[src/rtl/seg7_pkg.sv]
// Shared constants, segment table and state type for the 7-segment trace display.
package seg7_pkg;

    localparam int unsigned NUM_DIGITS = 8;
    localparam int unsigned IDX_W      = 3;
    localparam int unsigned NIB_W      = 4;
    localparam int unsigned DATA_W     = 32;
    localparam int unsigned SEG_W      = 8;

    localparam logic [SEG_W-1:0] SEG_OFF = 8'hFF;

    // Active-low g..a patterns, entry 0 at the LSB end
    localparam logic [15:0][6:0] HEX_SEG = {
        7'h0E, 7'h06, 7'h21, 7'h46, 7'h03, 7'h08, 7'h10, 7'h00,
        7'h78, 7'h02, 7'h12, 7'h19, 7'h30, 7'h24, 7'h79, 7'h40
    };

    typedef enum logic {BLANK, RUN} state_t;

endpackage

[src/rtl/seg7_trace_display_if.sv]
// Trace-in / display-out bundle between the CPU trace taps and the 7-segment display.
interface seg7_trace_display_if;
    import seg7_pkg::*;

    logic [DATA_W-1:0] pc;
    logic [DATA_W-1:0] inst;
    logic              sel;
    logic              freeze;
    logic [SEG_W-1:0]  an;
    logic [SEG_W-1:0]  seg;

    modport master (output pc, inst, sel, freeze, input an, seg);
    modport slave  (input pc, inst, sel, freeze, output an, seg);

endinterface

[src/rtl/hex7seg_decode.sv]
// Combinational nibble to active-low g..a segment decoder, shared by board displays.
module hex7seg_decode
    import seg7_pkg::*;
(
    input  logic [NIB_W-1:0] i_nib,
    output logic [6:0]       o_seg_c
);

    assign o_seg_c = HEX_SEG[i_nib];

endmodule

[src/rtl/seg7_trace_display.sv]
// Time-multiplexed 8-digit hex display of the CPU pc/inst trace, snapshotted per frame.
// Optional leading-zero blanking is enabled by defining SEG_LZB_EN.
module seg7_trace_display
    import seg7_pkg::*;
#(
    parameter int unsigned TICK_DIV = 100000
) (
    input  logic                 clk_in,
    input  logic                 reset,
    seg7_trace_display_if.slave  bus
);

    localparam int unsigned PRESC_W = (TICK_DIV > 1) ? $clog2(TICK_DIV) : 1;

    state_t              r_state;
    logic [PRESC_W-1:0]  r_presc;
    logic [IDX_W-1:0]    r_idx;
    logic [DATA_W-1:0]   r_shadow;
    logic                r_sel_q;
    logic [SEG_W-1:0]    r_an;
    logic [SEG_W-1:0]    r_seg;

    logic                w_tick;
    logic                w_frame_ev;
    logic [NIB_W-1:0]    w_nib;
    logic [6:0]          w_hex;
    logic                w_dp;
    logic [DATA_W-1:0]   w_snap;
    logic [NUM_DIGITS-1:0] w_keep;
    logic                w_show;

    assign w_tick     = (r_presc == PRESC_W'(TICK_DIV - 1));
    assign w_frame_ev = w_tick && (r_idx == IDX_W'(NUM_DIGITS - 1));
    assign w_nib      = r_shadow[{r_idx, 2'b00} +: NIB_W];
    assign w_dp       = !((r_idx == '0) && r_sel_q);
    assign w_snap     = bus.sel ? bus.inst : bus.pc;
    assign w_show     = w_keep[r_idx];

    hex7seg_decode u_dec (
        .i_nib   (w_nib),
        .o_seg_c (w_hex)
    );

`ifdef SEG_LZB_EN
    // Keep a digit when it or any higher nibble is non-zero; digit 0 always shows
    always_comb begin
        logic w_any;
        w_any  = 1'b0;
        w_keep = '0;
        for (int i = NUM_DIGITS - 1; i >= 0; i--) begin
            w_any     = w_any | (|r_shadow[4*i +: NIB_W]);
            w_keep[i] = w_any;
        end
        w_keep[0] = 1'b1;
    end
`else
    assign w_keep = '1;
`endif

    always_ff @(posedge clk_in) begin
        if (reset) begin
            r_state  <= BLANK;
            r_presc  <= '0;
            r_idx    <= '0;
            r_shadow <= '0;
            r_sel_q  <= 1'b0;
            r_an     <= SEG_OFF;
            r_seg    <= SEG_OFF;
        end else begin
            case (r_state)
                BLANK: begin
                    // Start-up capture doubles as the first frame boundary
                    if (!bus.freeze) begin
                        r_shadow <= w_snap;
                        r_sel_q  <= bus.sel;
                    end
                    r_presc <= '0;
                    r_idx   <= '0;
                    r_an    <= SEG_OFF;
                    r_seg   <= SEG_OFF;
                    r_state <= RUN;
                end
                RUN: begin
                    r_presc <= w_tick ? '0 : r_presc + PRESC_W'(1);
                    if (w_tick) begin
                        r_idx <= r_idx + IDX_W'(1);
                    end
                    if (w_frame_ev && !bus.freeze) begin
                        r_shadow <= w_snap;
                        r_sel_q  <= bus.sel;
                    end
                    if (w_show) begin
                        r_an  <= ~(SEG_W'(1) << r_idx);
                        r_seg <= {w_dp, w_hex};
                    end else begin
                        r_an  <= SEG_OFF;
                        r_seg <= SEG_OFF;
                    end
                end
                default: begin
                    r_state <= BLANK;
                end
            endcase
        end
    end

    assign bus.an  = r_an;
    assign bus.seg = r_seg;

endmodule
[src/flat_wrapper.sv]
// flat-port wrapper written by rule: the top's interface ports become plain ports
module seg7_trace_display_flat import seg7_pkg::*;
#(
    parameter int unsigned TICK_DIV = 100000
)
  (clk_in, reset, bus_pc, bus_inst, bus_sel, bus_freeze, bus_an, bus_seg);
  seg7_trace_display_if bus_i ();
  input  logic clk_in;
  input  logic reset;
  input wire logic [$bits(bus_i.pc)-1:0] bus_pc;
  input wire logic [$bits(bus_i.inst)-1:0] bus_inst;
  input wire logic [$bits(bus_i.sel)-1:0] bus_sel;
  input wire logic [$bits(bus_i.freeze)-1:0] bus_freeze;
  output wire logic [$bits(bus_i.an)-1:0] bus_an;
  output wire logic [$bits(bus_i.seg)-1:0] bus_seg;
  assign bus_i.pc = bus_pc;
  assign bus_i.inst = bus_inst;
  assign bus_i.sel = bus_sel;
  assign bus_i.freeze = bus_freeze;
  assign bus_an = bus_i.an;
  assign bus_seg = bus_i.seg;
  seg7_trace_display #(.TICK_DIV(TICK_DIV)) u_core (.clk_in(clk_in), .reset(reset), .bus(bus_i));
endmodule
[config.mk]
export PLATFORM = asap7
export DESIGN_NAME = seg7_trace_display_flat
export DESIGN_NICKNAME = d
export VERILOG_FILES = /design/src/rtl/seg7_pkg.sv /design/src/rtl/seg7_trace_display_if.sv /design/src/rtl/hex7seg_decode.sv /design/src/rtl/seg7_trace_display.sv /design/src/flat_wrapper.sv
export SDC_FILE = /design/constraint.sdc
export NUM_CORES = 1
export LEC_CHECK = 0
export BUFFER_PORTS_ARGS = -buffer_cell BUFx3_ASAP7_75t_R
export CORE_MARGIN = 2.5
export CORE_UTILIZATION = 30
export CORNER = TC
export DETAILED_ROUTE_END_ITERATION = 12
export PLACE_DENSITY = 0.49
export SETUP_SLACK_MARGIN = 2.0
export SYNTH_ARGS = -nofsm -noshare
export SYNTH_HDL_FRONTEND = slang
export SYNTH_SLANG_ARGS = --single-unit
export TNS_END_PERCENT = 5
[constraint.sdc]
# times in ps, capacitances in fF
create_clock -name clk_in -period 580 [get_ports clk_in]
set_clock_uncertainty 20 [all_clocks]
set_input_delay 29 -clock clk_in [delete_from_list [all_inputs] [get_ports clk_in]]
set_output_delay 29 -clock clk_in [all_outputs]
set_load 1 [all_outputs]
==> results.yml, run 1 <==
route:
  final_antenna_net_count: 0
  wire_per_inst_um: 1.654
  drc: 0
  via_per_inst: 5.669
  vias: 3985
  drt-total-wl_um: 1163
  drt-pass1-iter-count: 4
  drt_iter0_markers: 83
cells_and_area:
  n_antenna_cell: 0
  ff_latch_area_um2: 20.41
  multi_input_area_um2: 27.89
  final_nets: 670
  drive_gt1_share_pct: 48.43
  fin_util_pct: 41.75
  syn_to_final_growth_pct: 35.04
  final_cells: 703
  fillCellCount: 880
synth:
  seq_area_frac_synth_pct: 38.50
  synth_seq_cells: 70
  syn_area_um2: 53.01
  synth_commonest_cells: "DFFHQNx1 (70), NAND2x1 (62), INVx1 (61), OA211x2 (34), AOI211x1 (33)"
  synth_area_leaders: "DFFHQNx1 (39%), AOI211x1 (11%), NAND2x1 (10%)"
  async_reset_ff_share_pct: 0
  synth_top_cell_by_area: "DFFHQNx1"
  syn_inst: 417
  synthesis.nets: 485
  syn-mean-instance-area_um2: 0.1271
  yosysWarnings: 1
  ys.flop_type: "DFFHQNx1"
  synth_cell_types: 26
  synth_top_cell_area_share_pct: 38.50
  synth.most_common_cell: "DFFHQNx1"
placed_design:
  place_hpwl_um: 871.5
  routabilityCongestion: 0.5531
  dp_cells: 569
  port_buffers: 83
min_path:
  min_path_type: "in2reg"
setup_path:
  timing_worst_setup_path_type: "reg2reg"
  critPathMaxFanout: 32
  cp.arrival_ps: 478
  worstPathRequired_ps: 619
  worstSetupEndpointType: "flip-flop"
  startpoint_type: "flip-flop"
flow_run:
  drv_cap: 0
global_route:
  grt_overflow_total: 0
  m2_usage_pct: 8.111
  grt_pass1_wl_um: 1883
  grt_use_total_pct: 4.304
  grt_max_degree: 66
  use_m4_pct: 3.030
  m3_usage_pct: 7.957
  grt_pass1_vias: 4035
  grt-busiest-layer: "M2"
sta:
  rsz0062_at_grt: "false"
  whs_ps: -2.930
  slew-limit-headroom_pct: 42.26
  setup_viol: 0
  period_share_pct: 75.84
  tns_ps: 0
  period_minus_slack_ps: 439.9
  maxSlewViolCount: 0
  tightest_slew_ps: 184.8
  max_freq_mhz: 2273
  hold_viol: 1
run_status:
  failed_checks: "hold timing"
  status: "complete, but fails checks"
clocking:
  cts_tree: "built"
  cts_made_buffers: 9
  cts_setup_buffers: 0
  insertion_delay_ps: 64
  cts_htree_levels: 3
  clk_path_buf_depth: 2
  root_buffer: "BUFx4"
  clock_sinks: 70
  path_clk_slew_ps: 22
floorplanning:
  die_area_um2: 334.6
  initial_core_util_pct: 30.92
  ios: 84
  die_y_um: 18.29
  core_area_um2: 171.5
  die_w_um: 18.29
  num_rows: 48
pwr:
  switching_share_pct: 24.42
  pwr-share-seq_pct: 48.6
  combPwrFrac_pct: 18.3
  switchingPower_uw: 77.08
  p_clk_share_pct: 33.1
  intPower_uw: 238.6
  ir_drop_mv: 1.056
  cellLeakagePower_uw: 0.06332
  power.density_mw_per_mm2: 4410
==> final timing paths <==
kind	cells past startpoint	endpoint	slack, ps	start
setup / recovery	9	u_core.r_shadow[2]	140	u_core.r_presc[0]
hold / removal	2	u_core.r_state	-3	reset
setup reg to reg	9	u_core.r_shadow[2]	140	u_core.r_presc[0]
hold reg to reg	1	u_core.bus.seg[7]	45	u_core.r_sel_q
==> timing repair <==
item                      CTS  global route
hold endpoints to repair   33             0
gates resized for setup     0             0
hold buffers              118             0
==> critical path, stage by stage (launching register included) <==
cell and delay (ps):
DFFHQNx1 69, OR5x1 63, INVx1 16, AND4x1 50, AOI21x1 22, NOR2x1 75, OA211x2 49, BUFx2 20
AOI211x1 10, BUFx2 31
==> power groups by stage <==
stage          clock [uW]  sequential, uW  combinational, uW
3_5_place_dp            0             159               44.6
3_3_place_gp            0             159               44.3
6_report              104             153               57.9
2_1_floorplan           0             158               30.8
4_1_cts               107             153               58.3
5_1_grt               111             154               61.5
==> per-stage QoR <==
| step | power, uW | worst slack, ps | cell area (um2) |
|---|---|---|---|
| 3_5_place_dp | 203.6 | 165.3 | 61.12 |
| 3_3_place_gp | 203.4 | 170.5 | 61.12 |
| 5_1_grt | 326.2 | 119.5 | 71.59 |
| 2_1_floorplan | 189.0 | 181.5 | 53.01 |
| 6_report | 315.7 | 140.1 | 71.59 |
| 4_1_cts | 318.4 | 141.4 | 71.59 |
==> flip-flops by register name, summed over array words and instances (netlist names) <==
name             cells
u_core.r_sel_q       1
u_core.bus.an        8
u_core.r_idx         3
u_core.bus.seg       8
u_core.r_shadow     32
u_core.r_state       1
u_core.r_presc      17
==> cell usage in the layout, fill, tap and decap left out, types with 2 or more instances in the layout <==
cell,instances
BUFx2,118
OAI21x1,7
AOI21x1,6
AND4x1,5
AND3x1,19
OA211x2,34
XNOR2x2,2
AO33x2,2
OR4x1,2
AO21x1,13
BUFx4,9
DFFHQNx1,70
BUFx10,2
BUFx4f,4
AO221x1,5
INVx1,61
OR5x1,2
OA21x2,3
AND2x2,19
OR3x1,15
BUFx3,84
OR2x2,13
AOI211x1,33
NOR2x1,11
NAND2x1,62
==> cell families after synthesis <==
kind of cell	count (synthesis)	share of synthesized area, %
AO/OA/AOI/OAI	104	26.16
XOR/XNOR	4	1.238
buffers and inverters	89	8.883
flip-flops	70	38.50
AND/OR/NAND/NOR	150	25.22
==> final cells by class <==
type                       count  share of cell area, %
clock buffer                  15                  2.505
clock inverter                 1                 0.1018
inverter                      61                  3.727
multi-input combinational    258                  38.96
sequential                    70                  28.51
tap                           96                  3.910
timing repair buffer         202                  22.28
==> per-layer routing <==
layer | up-vias | wire (um)
M7 | - | 0
M6 | 0 | 0
M5 | 2 | 82
M4 | 53 | 110
M3 | 145 | 519
M2 | 2008 | 451
M1 | 1777 | -
Note: power is estimated with default switching activity, not from simulation.
==> inputs of run 2 (changes only) <==
==> constraint.sdc (replaced) <==
# times in ps, capacitances in fF
create_clock -name clk_in -period 410 [get_ports clk_in]
set_clock_uncertainty 20 [all_clocks]
set_input_delay 20.5 -clock clk_in [delete_from_list [all_inputs] [get_ports clk_in]]
set_output_delay 20.5 -clock clk_in [all_outputs]
set_load 1 [all_outputs]
==> run 2 against run 1 <==
The run now ends clean. Critical path depth up 2. Cell count grew 2.7%. Global-route usage about the same. Register-to-register slack lost 120 ps. Sequential power increased by 42%. Routed wire length grew 2.6%. Hold slack improved by 8.3 ps. Via count up 4.2%. Die area did not move. Sequential cell count stayed put. Sequential share of layout area decreased by 0.57 points. Core utilization increased by 0.86 points. Critical endpoint is now u_core.r_shadow[7]. Largest power group unchanged.
==> results.yml, run 2 (synthesis gave the netlist of run 1 again) <==
sta:
  tns_ps: 0
  period_share_pct: 95.72
  whs_ps: 5.394
  max_freq_mhz: 2548
  maxSlewViolCount: 0
  hold_viol: 0
  slew-limit-headroom_pct: 42.36
  setup_viol: 0
  layout_setup_ws_ps: 17.55
  rsz0062_at_grt: "false"
  period_minus_slack_ps: 392.4
  tightest_slew_ps: 184.5
setup_path:
  r2r_start: "u_core.r_presc[2]"
  critPathMaxFanout: 32
  r2r-end: "u_core.r_shadow[7]"
  crit_path_end: "u_core.r_shadow[7]"
  worstPathRequired_ps: 449
  startpoint: "u_core.r_presc[2]"
  cp.arrival_ps: 431
  worstSetupEndpointType: "flip-flop"
  startpoint_type: "flip-flop"
  rrSetupSlack_ps: 18
  worstRegToRegCells: 11
  timing_worst_setup_path_type: "reg2reg"
floorplanning:
  core_area_um2: 171.5
  initial_core_util_pct: 30.92
  die_y_um: 18.29
  die_w_um: 18.29
  num_rows: 48
  ios: 84
  die_area_um2: 334.6
pwr:
  power.density_mw_per_mm2: 5963
  switching_share_pct: 24.13
  intPower_uw: 330.4
  switchingPower_uw: 105.1
  combPwrFrac_pct: 19.5
  ir_drop_mv: 1.642
  pwr-share-seq_pct: 49.8
  cellLeakagePower_uw: 0.06562
  p_clk_share_pct: 30.6
clocking:
  path_clk_slew_ps: 21
  insertion_delay_ps: 62
  cts_tree: "built"
  clk_path_buf_depth: 2
  root_buffer: "BUFx4"
  clock_sinks: 70
  cts_made_buffers: 9
  cts_htree_levels: 3
route:
  drc: 0
  wire_per_inst_um: 1.652
  drt-total-wl_um: 1193
  final_antenna_net_count: 0
  vias: 4153
  drt_iter0_markers: 75
  drt-pass1-iter-count: 4
  via_per_inst: 5.752
run_status:
  status: "finished clean"
flow_run:
  drv_cap: 0
placed_design:
  routabilityCongestion: 0.5279
  place_hpwl_um: 901.3
  port_buffers: 83
  place_ws_ps: 27.98
  placed_cell_area_um2: 61.88
cells_and_area:
  largest_reg_flops: 32
  fillCellCount: 884
  final_nets: 691
  syn_to_final_growth_pct: 37.82
  regMostFlops: "u_core.r_shadow"
  largestRegisters: "u_core.r_shadow: 32 flops, u_core.r_presc: 17 flops"
  finish.instance_area_um2: 73.06
  final_common_cell: "BUFx2"
  n_antenna_cell: 0
  final_cell_mix: "BUFx2 (131), BUFx3 (93), DFFHQNx1 (70)"
  drive_gt1_share_pct: 50.16
global_route:
  grt_use_total_pct: 4.317
  grt_max_degree: 66
  grt_pass1_vias: 4167
  grt_pass1_wl_um: 1921
  grt_overflow_total: 0
min_path:
  min_path_type: "in2reg"
==> run 2: cell count changes in the layout (fill, tap and decap cells not counted) <==
cell | before | now
BUFx3 | 84 | 93
BUFx6f | 0 | 1
AND4x2 | 0 | 1
AND4x1 | 5 | 4
BUFx2 | 118 | 131
INVx3 | 1 | 0
BUFx4f | 4 | 1
==> run 2: stage by stage <==
| step | util [%] | power (uW) | std cells |
|---|---|---|---|
| final | 42.61 | 435.6 | 722 |
| after global routing | 42.61 | 450.3 | 722 |
| after CTS | 42.12 | 437.4 | 711 |
| after detailed placement | 36.09 | 289.0 | 577 |
| after global placement | 36.09 | 288.5 | 577 |
| after floorplan | - | 267.4 | 417 |
==> run 2: how the worst min path moves through the flow <==
stage                       startpoint             endpoint  cells past startpoint
finish                           reset      u_core.r_idx[2]                      4
global route                     reset      u_core.r_idx[2]                      4
CTS                         bus_pc[24]  u_core.r_shadow[24]                      4
detailed placement  u_core.r_shadow[1]   u_core.r_shadow[1]                      1
global placement    u_core.r_shadow[1]   u_core.r_shadow[1]                      1
floorplan                        reset       u_core.r_state                      2
==> run 2: critical path, cell delays in order, from the launching register on <==
cell and delay [ps]:
DFFHQNx1 63, OR5x1 53, BUFx3 25, INVx1 9
AND4x2 44, AOI21x1 19, NOR2x1 13, BUFx3 35
OA211x2 38, BUFx2 20, AOI211x1 10, BUFx2 26
==> run 2: area by class of cell <==
type	instances	area, um2	share of cell area [%]
clock buffer	14	1.589	2.175
inverter	61	2.668	3.652
multi-input combinational	258	27.91	38.20
sequential	70	20.41	27.94
tap	96	2.799	3.832
timing repair buffer	223	17.69	24.21
==> run 2: what timing repair did <==
action                                  in CTS  in global routing
hold buffers                               120                  9
hold endpoints to repair                    34                  4
setup buffers                                0                  2
resized for setup                            0                  1
endpoints found under the setup margin       0                 25
==> run 2: power by group through the flow <==
stage	Combinational [uW]	Sequential [uW]	Clock [uW]
6_report	85.1	217	133
5_1_grt	89.9	217	143
4_1_cts	83.5	217	137
3_5_place_dp	63.8	225	0
3_3_place_gp	63.3	225	0
2_1_floorplan	43.5	224	0
==> run 2: layer usage <==
metal  vias up  wire length, um  track usage (%)
M1        1818                -                -
M2        2144              468            8.226
M3         142              544            8.273
M4          47              110            2.788
M5           2               70            1.904
M6           0                0                0
M7           -                0                0
==> inputs of run 3 (changes only) <==
--- a/config.mk
+++ b/config.mk
@@ -10,9 +10,12 @@
 export CORE_UTILIZATION = 30
 export CORNER = TC
 export DETAILED_ROUTE_END_ITERATION = 12
+export GPL_TIMING_DRIVEN = 1
 export PLACE_DENSITY = 0.49
 export SETUP_SLACK_MARGIN = 2.0
 export SYNTH_ARGS = -nofsm -noshare
 export SYNTH_HDL_FRONTEND = slang
+export SYNTH_HIERARCHICAL = 1
+export SYNTH_MINIMUM_KEEP_SIZE = 0
 export SYNTH_SLANG_ARGS = --single-unit
 export TNS_END_PERCENT = 5
==> run 3 against run 2 <==
Routed wire length increased by 4.7%. Maximum frequency increased by 1.3%. Sequential share of layout area increased by 3.6 points. Cell count decreased by 14%. Core utilization decreased by 4.5 points. Clock-buffer cell count unchanged. Area after synthesis decreased by 1.3%.
==> results.yml, run 3 <==
clocking:
  cts_made_buffers: 9
  insertion_delay_ps: 63
  cts_htree_levels: 3
  cts_tree: "built"
  clock_sinks: 70
  clk_path_buf_depth: 2
  path_clk_slew_ps: 22
  root_buffer: "BUFx4"
route:
  vias: 4038
  drc: 0
  wire_per_inst_um: 2.008
  wl_m3_um: 515
  via_per_inst: 6.492
  drt_iter0_markers: 196
  drt-pass1-iter-count: 4
  wl_m4_um: 146
  final_antenna_net_count: 0
  wl_m2_um: 527
  drt-total-wl_um: 1249
sta:
  tns_ps: 0
  max_freq_mhz: 2582
  rsz0062_at_grt: "false"
  setup_viol: 0
  tightest_slew_ps: 189.9
  maxSlewViolCount: 0
  hold_viol: 0
  period_minus_slack_ps: 387.4
  slew-limit-headroom_pct: 40.66
  period_share_pct: 94.48
  layout_setup_ws_ps: 22.65
cells_and_area:
  fillCellCount: 849
  regMostFlops: "u_core/r_shadow"
  syn_to_final_growth_pct: 23.88
  final_cells: 622
  largestRegisters: "u_core/r_shadow: 32 flops, u_core/r_presc: 17 flops"
  drive_gt1_share_pct: 46.96
  finish.instance_area_um2: 64.82
  final_nets: 591
  final_cell_mix: "BUFx3 (90), DFFHQNx1 (70), INVx1 (62)"
  n_antenna_cell: 0
  largest_reg_flops: 32
  final_common_cell: "BUFx3"
pwr:
  cellLeakagePower_uw: 0.05931
  power.density_mw_per_mm2: 6469
  ir_drop_mv: 1.350
synth:
  synth_top_cell_area_share_pct: 39.01
  synth_seq_cells: 70
  syn_area_um2: 52.33
  synth_cell_types: 29
  synthesis.nets: 484
  async_reset_ff_share_pct: 0
  ys.flop_type: "DFFHQNx1"
  yosysWarnings: 34
  synth.most_common_cell: "DFFHQNx1"
  synth_top_cell_by_area: "DFFHQNx1"
  syn_inst: 416
  synth_commonest_cells: "DFFHQNx1 (70), INVx1 (62), AND2x2 (45), OA211x2 (42), AO221x1 (33)"
  seq_area_frac_synth_pct: 39.01
  syn-mean-instance-area_um2: 0.1258
  synth_area_leaders: "DFFHQNx1 (39%), OA211x2 (9.4%), AO221x1 (9.2%)"
placed_design:
  port_buffers: 83
  place_ws_ps: 26.54
  placed_cell_area_um2: 60.68
  place_hpwl_um: 936.6
  dp_cells: 573
  routabilityCongestion: 0.5236
setup_path:
  cp_slowest_cell: "OR4x2"
  path_cells: "OR5x1, OR4x1, OR4x2, NAND2x2, OA211x2"
  cp_num_buf_inv: 0
  max_stage_delay_ps: 67
  timing_worst_setup_path_type: "reg2reg"
  critPathMaxFanout: 33
  worstSetupEndpointType: "flip-flop"
  path_delay_family: "simple AND/OR/NAND/NOR gates"
  startpoint_type: "flip-flop"
  cp.arrival_ps: 417
  worstPathRequired_ps: 440
floorplanning:
  die_y_um: 18.21
  ios: 84
  die_w_um: 18.21
  num_rows: 48
  core_area_um2: 170.1
  die_area_um2: 331.5
  initial_core_util_pct: 30.77
run_status:
  status: "finished clean"
global_route:
  grt_pass1_wl_um: 1902
  grt_use_total_pct: 4.483
  grt_max_degree: 35
  grt_overflow_total: 0
  grt_pass1_vias: 3780
flow_run:
  drv_cap: 0
min_path:
  min_path_type: "in2reg"
run 3: per-layer routing:
layer  share of wire (%)  track usage (%)  up-vias
M7                     0                0        -
M6                     0                0        0
M5                   4.8            1.978        0
M4                    12            2.761       42
M3                    41            7.780      194
M2                    42            9.591     2128
M1                     -                -     1674
run 3: worst paths after layout:
path / startpoint / end / slack (ps) / depth (start not counted)
max: u_core/r_presc[1] / u_core/r_shadow[4] / 23 / 5
min: bus_pc[21] / u_core/r_shadow[21] / 6 / 4
max reg2reg: u_core/r_presc[1] / u_core/r_shadow[4] / 23 / 5
min reg2reg: u_core/r_presc[4] / u_core/r_presc[4] / 47 / 2
run 3: stage by stage:
stage | hold WS, ps | power, uW | utilization, %
final | 5.737 | 419.4 | 38.12
after detailed placement | 45.57 | 287.2 | 35.68
after CTS | 3.709 | 422.9 | 38.12
after global placement | 45.58 | 286.9 | 35.68
after floorplan | 20.16 | 266.9 | -
after global routing | 3.376 | 432.4 | 38.12
run 3: layout make-up:
type	count	area, um2	area share, %
clock buffers	14	1.589	2.452
repair buffers	127	10.72	16.53
flip-flops and latches	70	20.41	31.49
multi-input cells	251	26.45	40.80
well taps	96	2.799	4.318
inverters	64	2.858	4.408
run 3: logic make-up (layout without fill, tap and decap cells):
family                   count (synthesis)  after routing  synth area share (%)
AND/OR/NAND/NOR                        152            152                 26.50
buffers and inverters                   95            205                 10.45
AO/OA/AOI/OAI                           92             92                 21.96
flip-flops                              70             70                 39.01
XOR/XNOR                                 6              6                 1.839
adder cells (fa/ha/maj)                  1              1                0.2508
run 3: where the power goes:
| part | internal, uW | switching (uW) | leakage [uW] | total [uW] |
|---|---|---|---|---|
| sequential | 211 | 3.49 | 0.0155 | 214 |
| clock | 68.9 | 66.2 | 0.00196 | 135 |
| combinational | 42.7 | 27.4 | 0.0418 | 70.2 |
run 3: timing repair:
item	4_1_cts	5_1_grt
hold buffers	35	0
gates resized for setup	0	0
setup buffers	0	0
endpoints found under the hold margin	48	0
run 3: worst reg2reg max path: cells and delay by family, from the launching register on:
family | cells | stage delay [ps]
DFF | 1 | 66
and+or+nand+nor | 4 | 231
AOI/OAI and AO/OA | 1 | 58
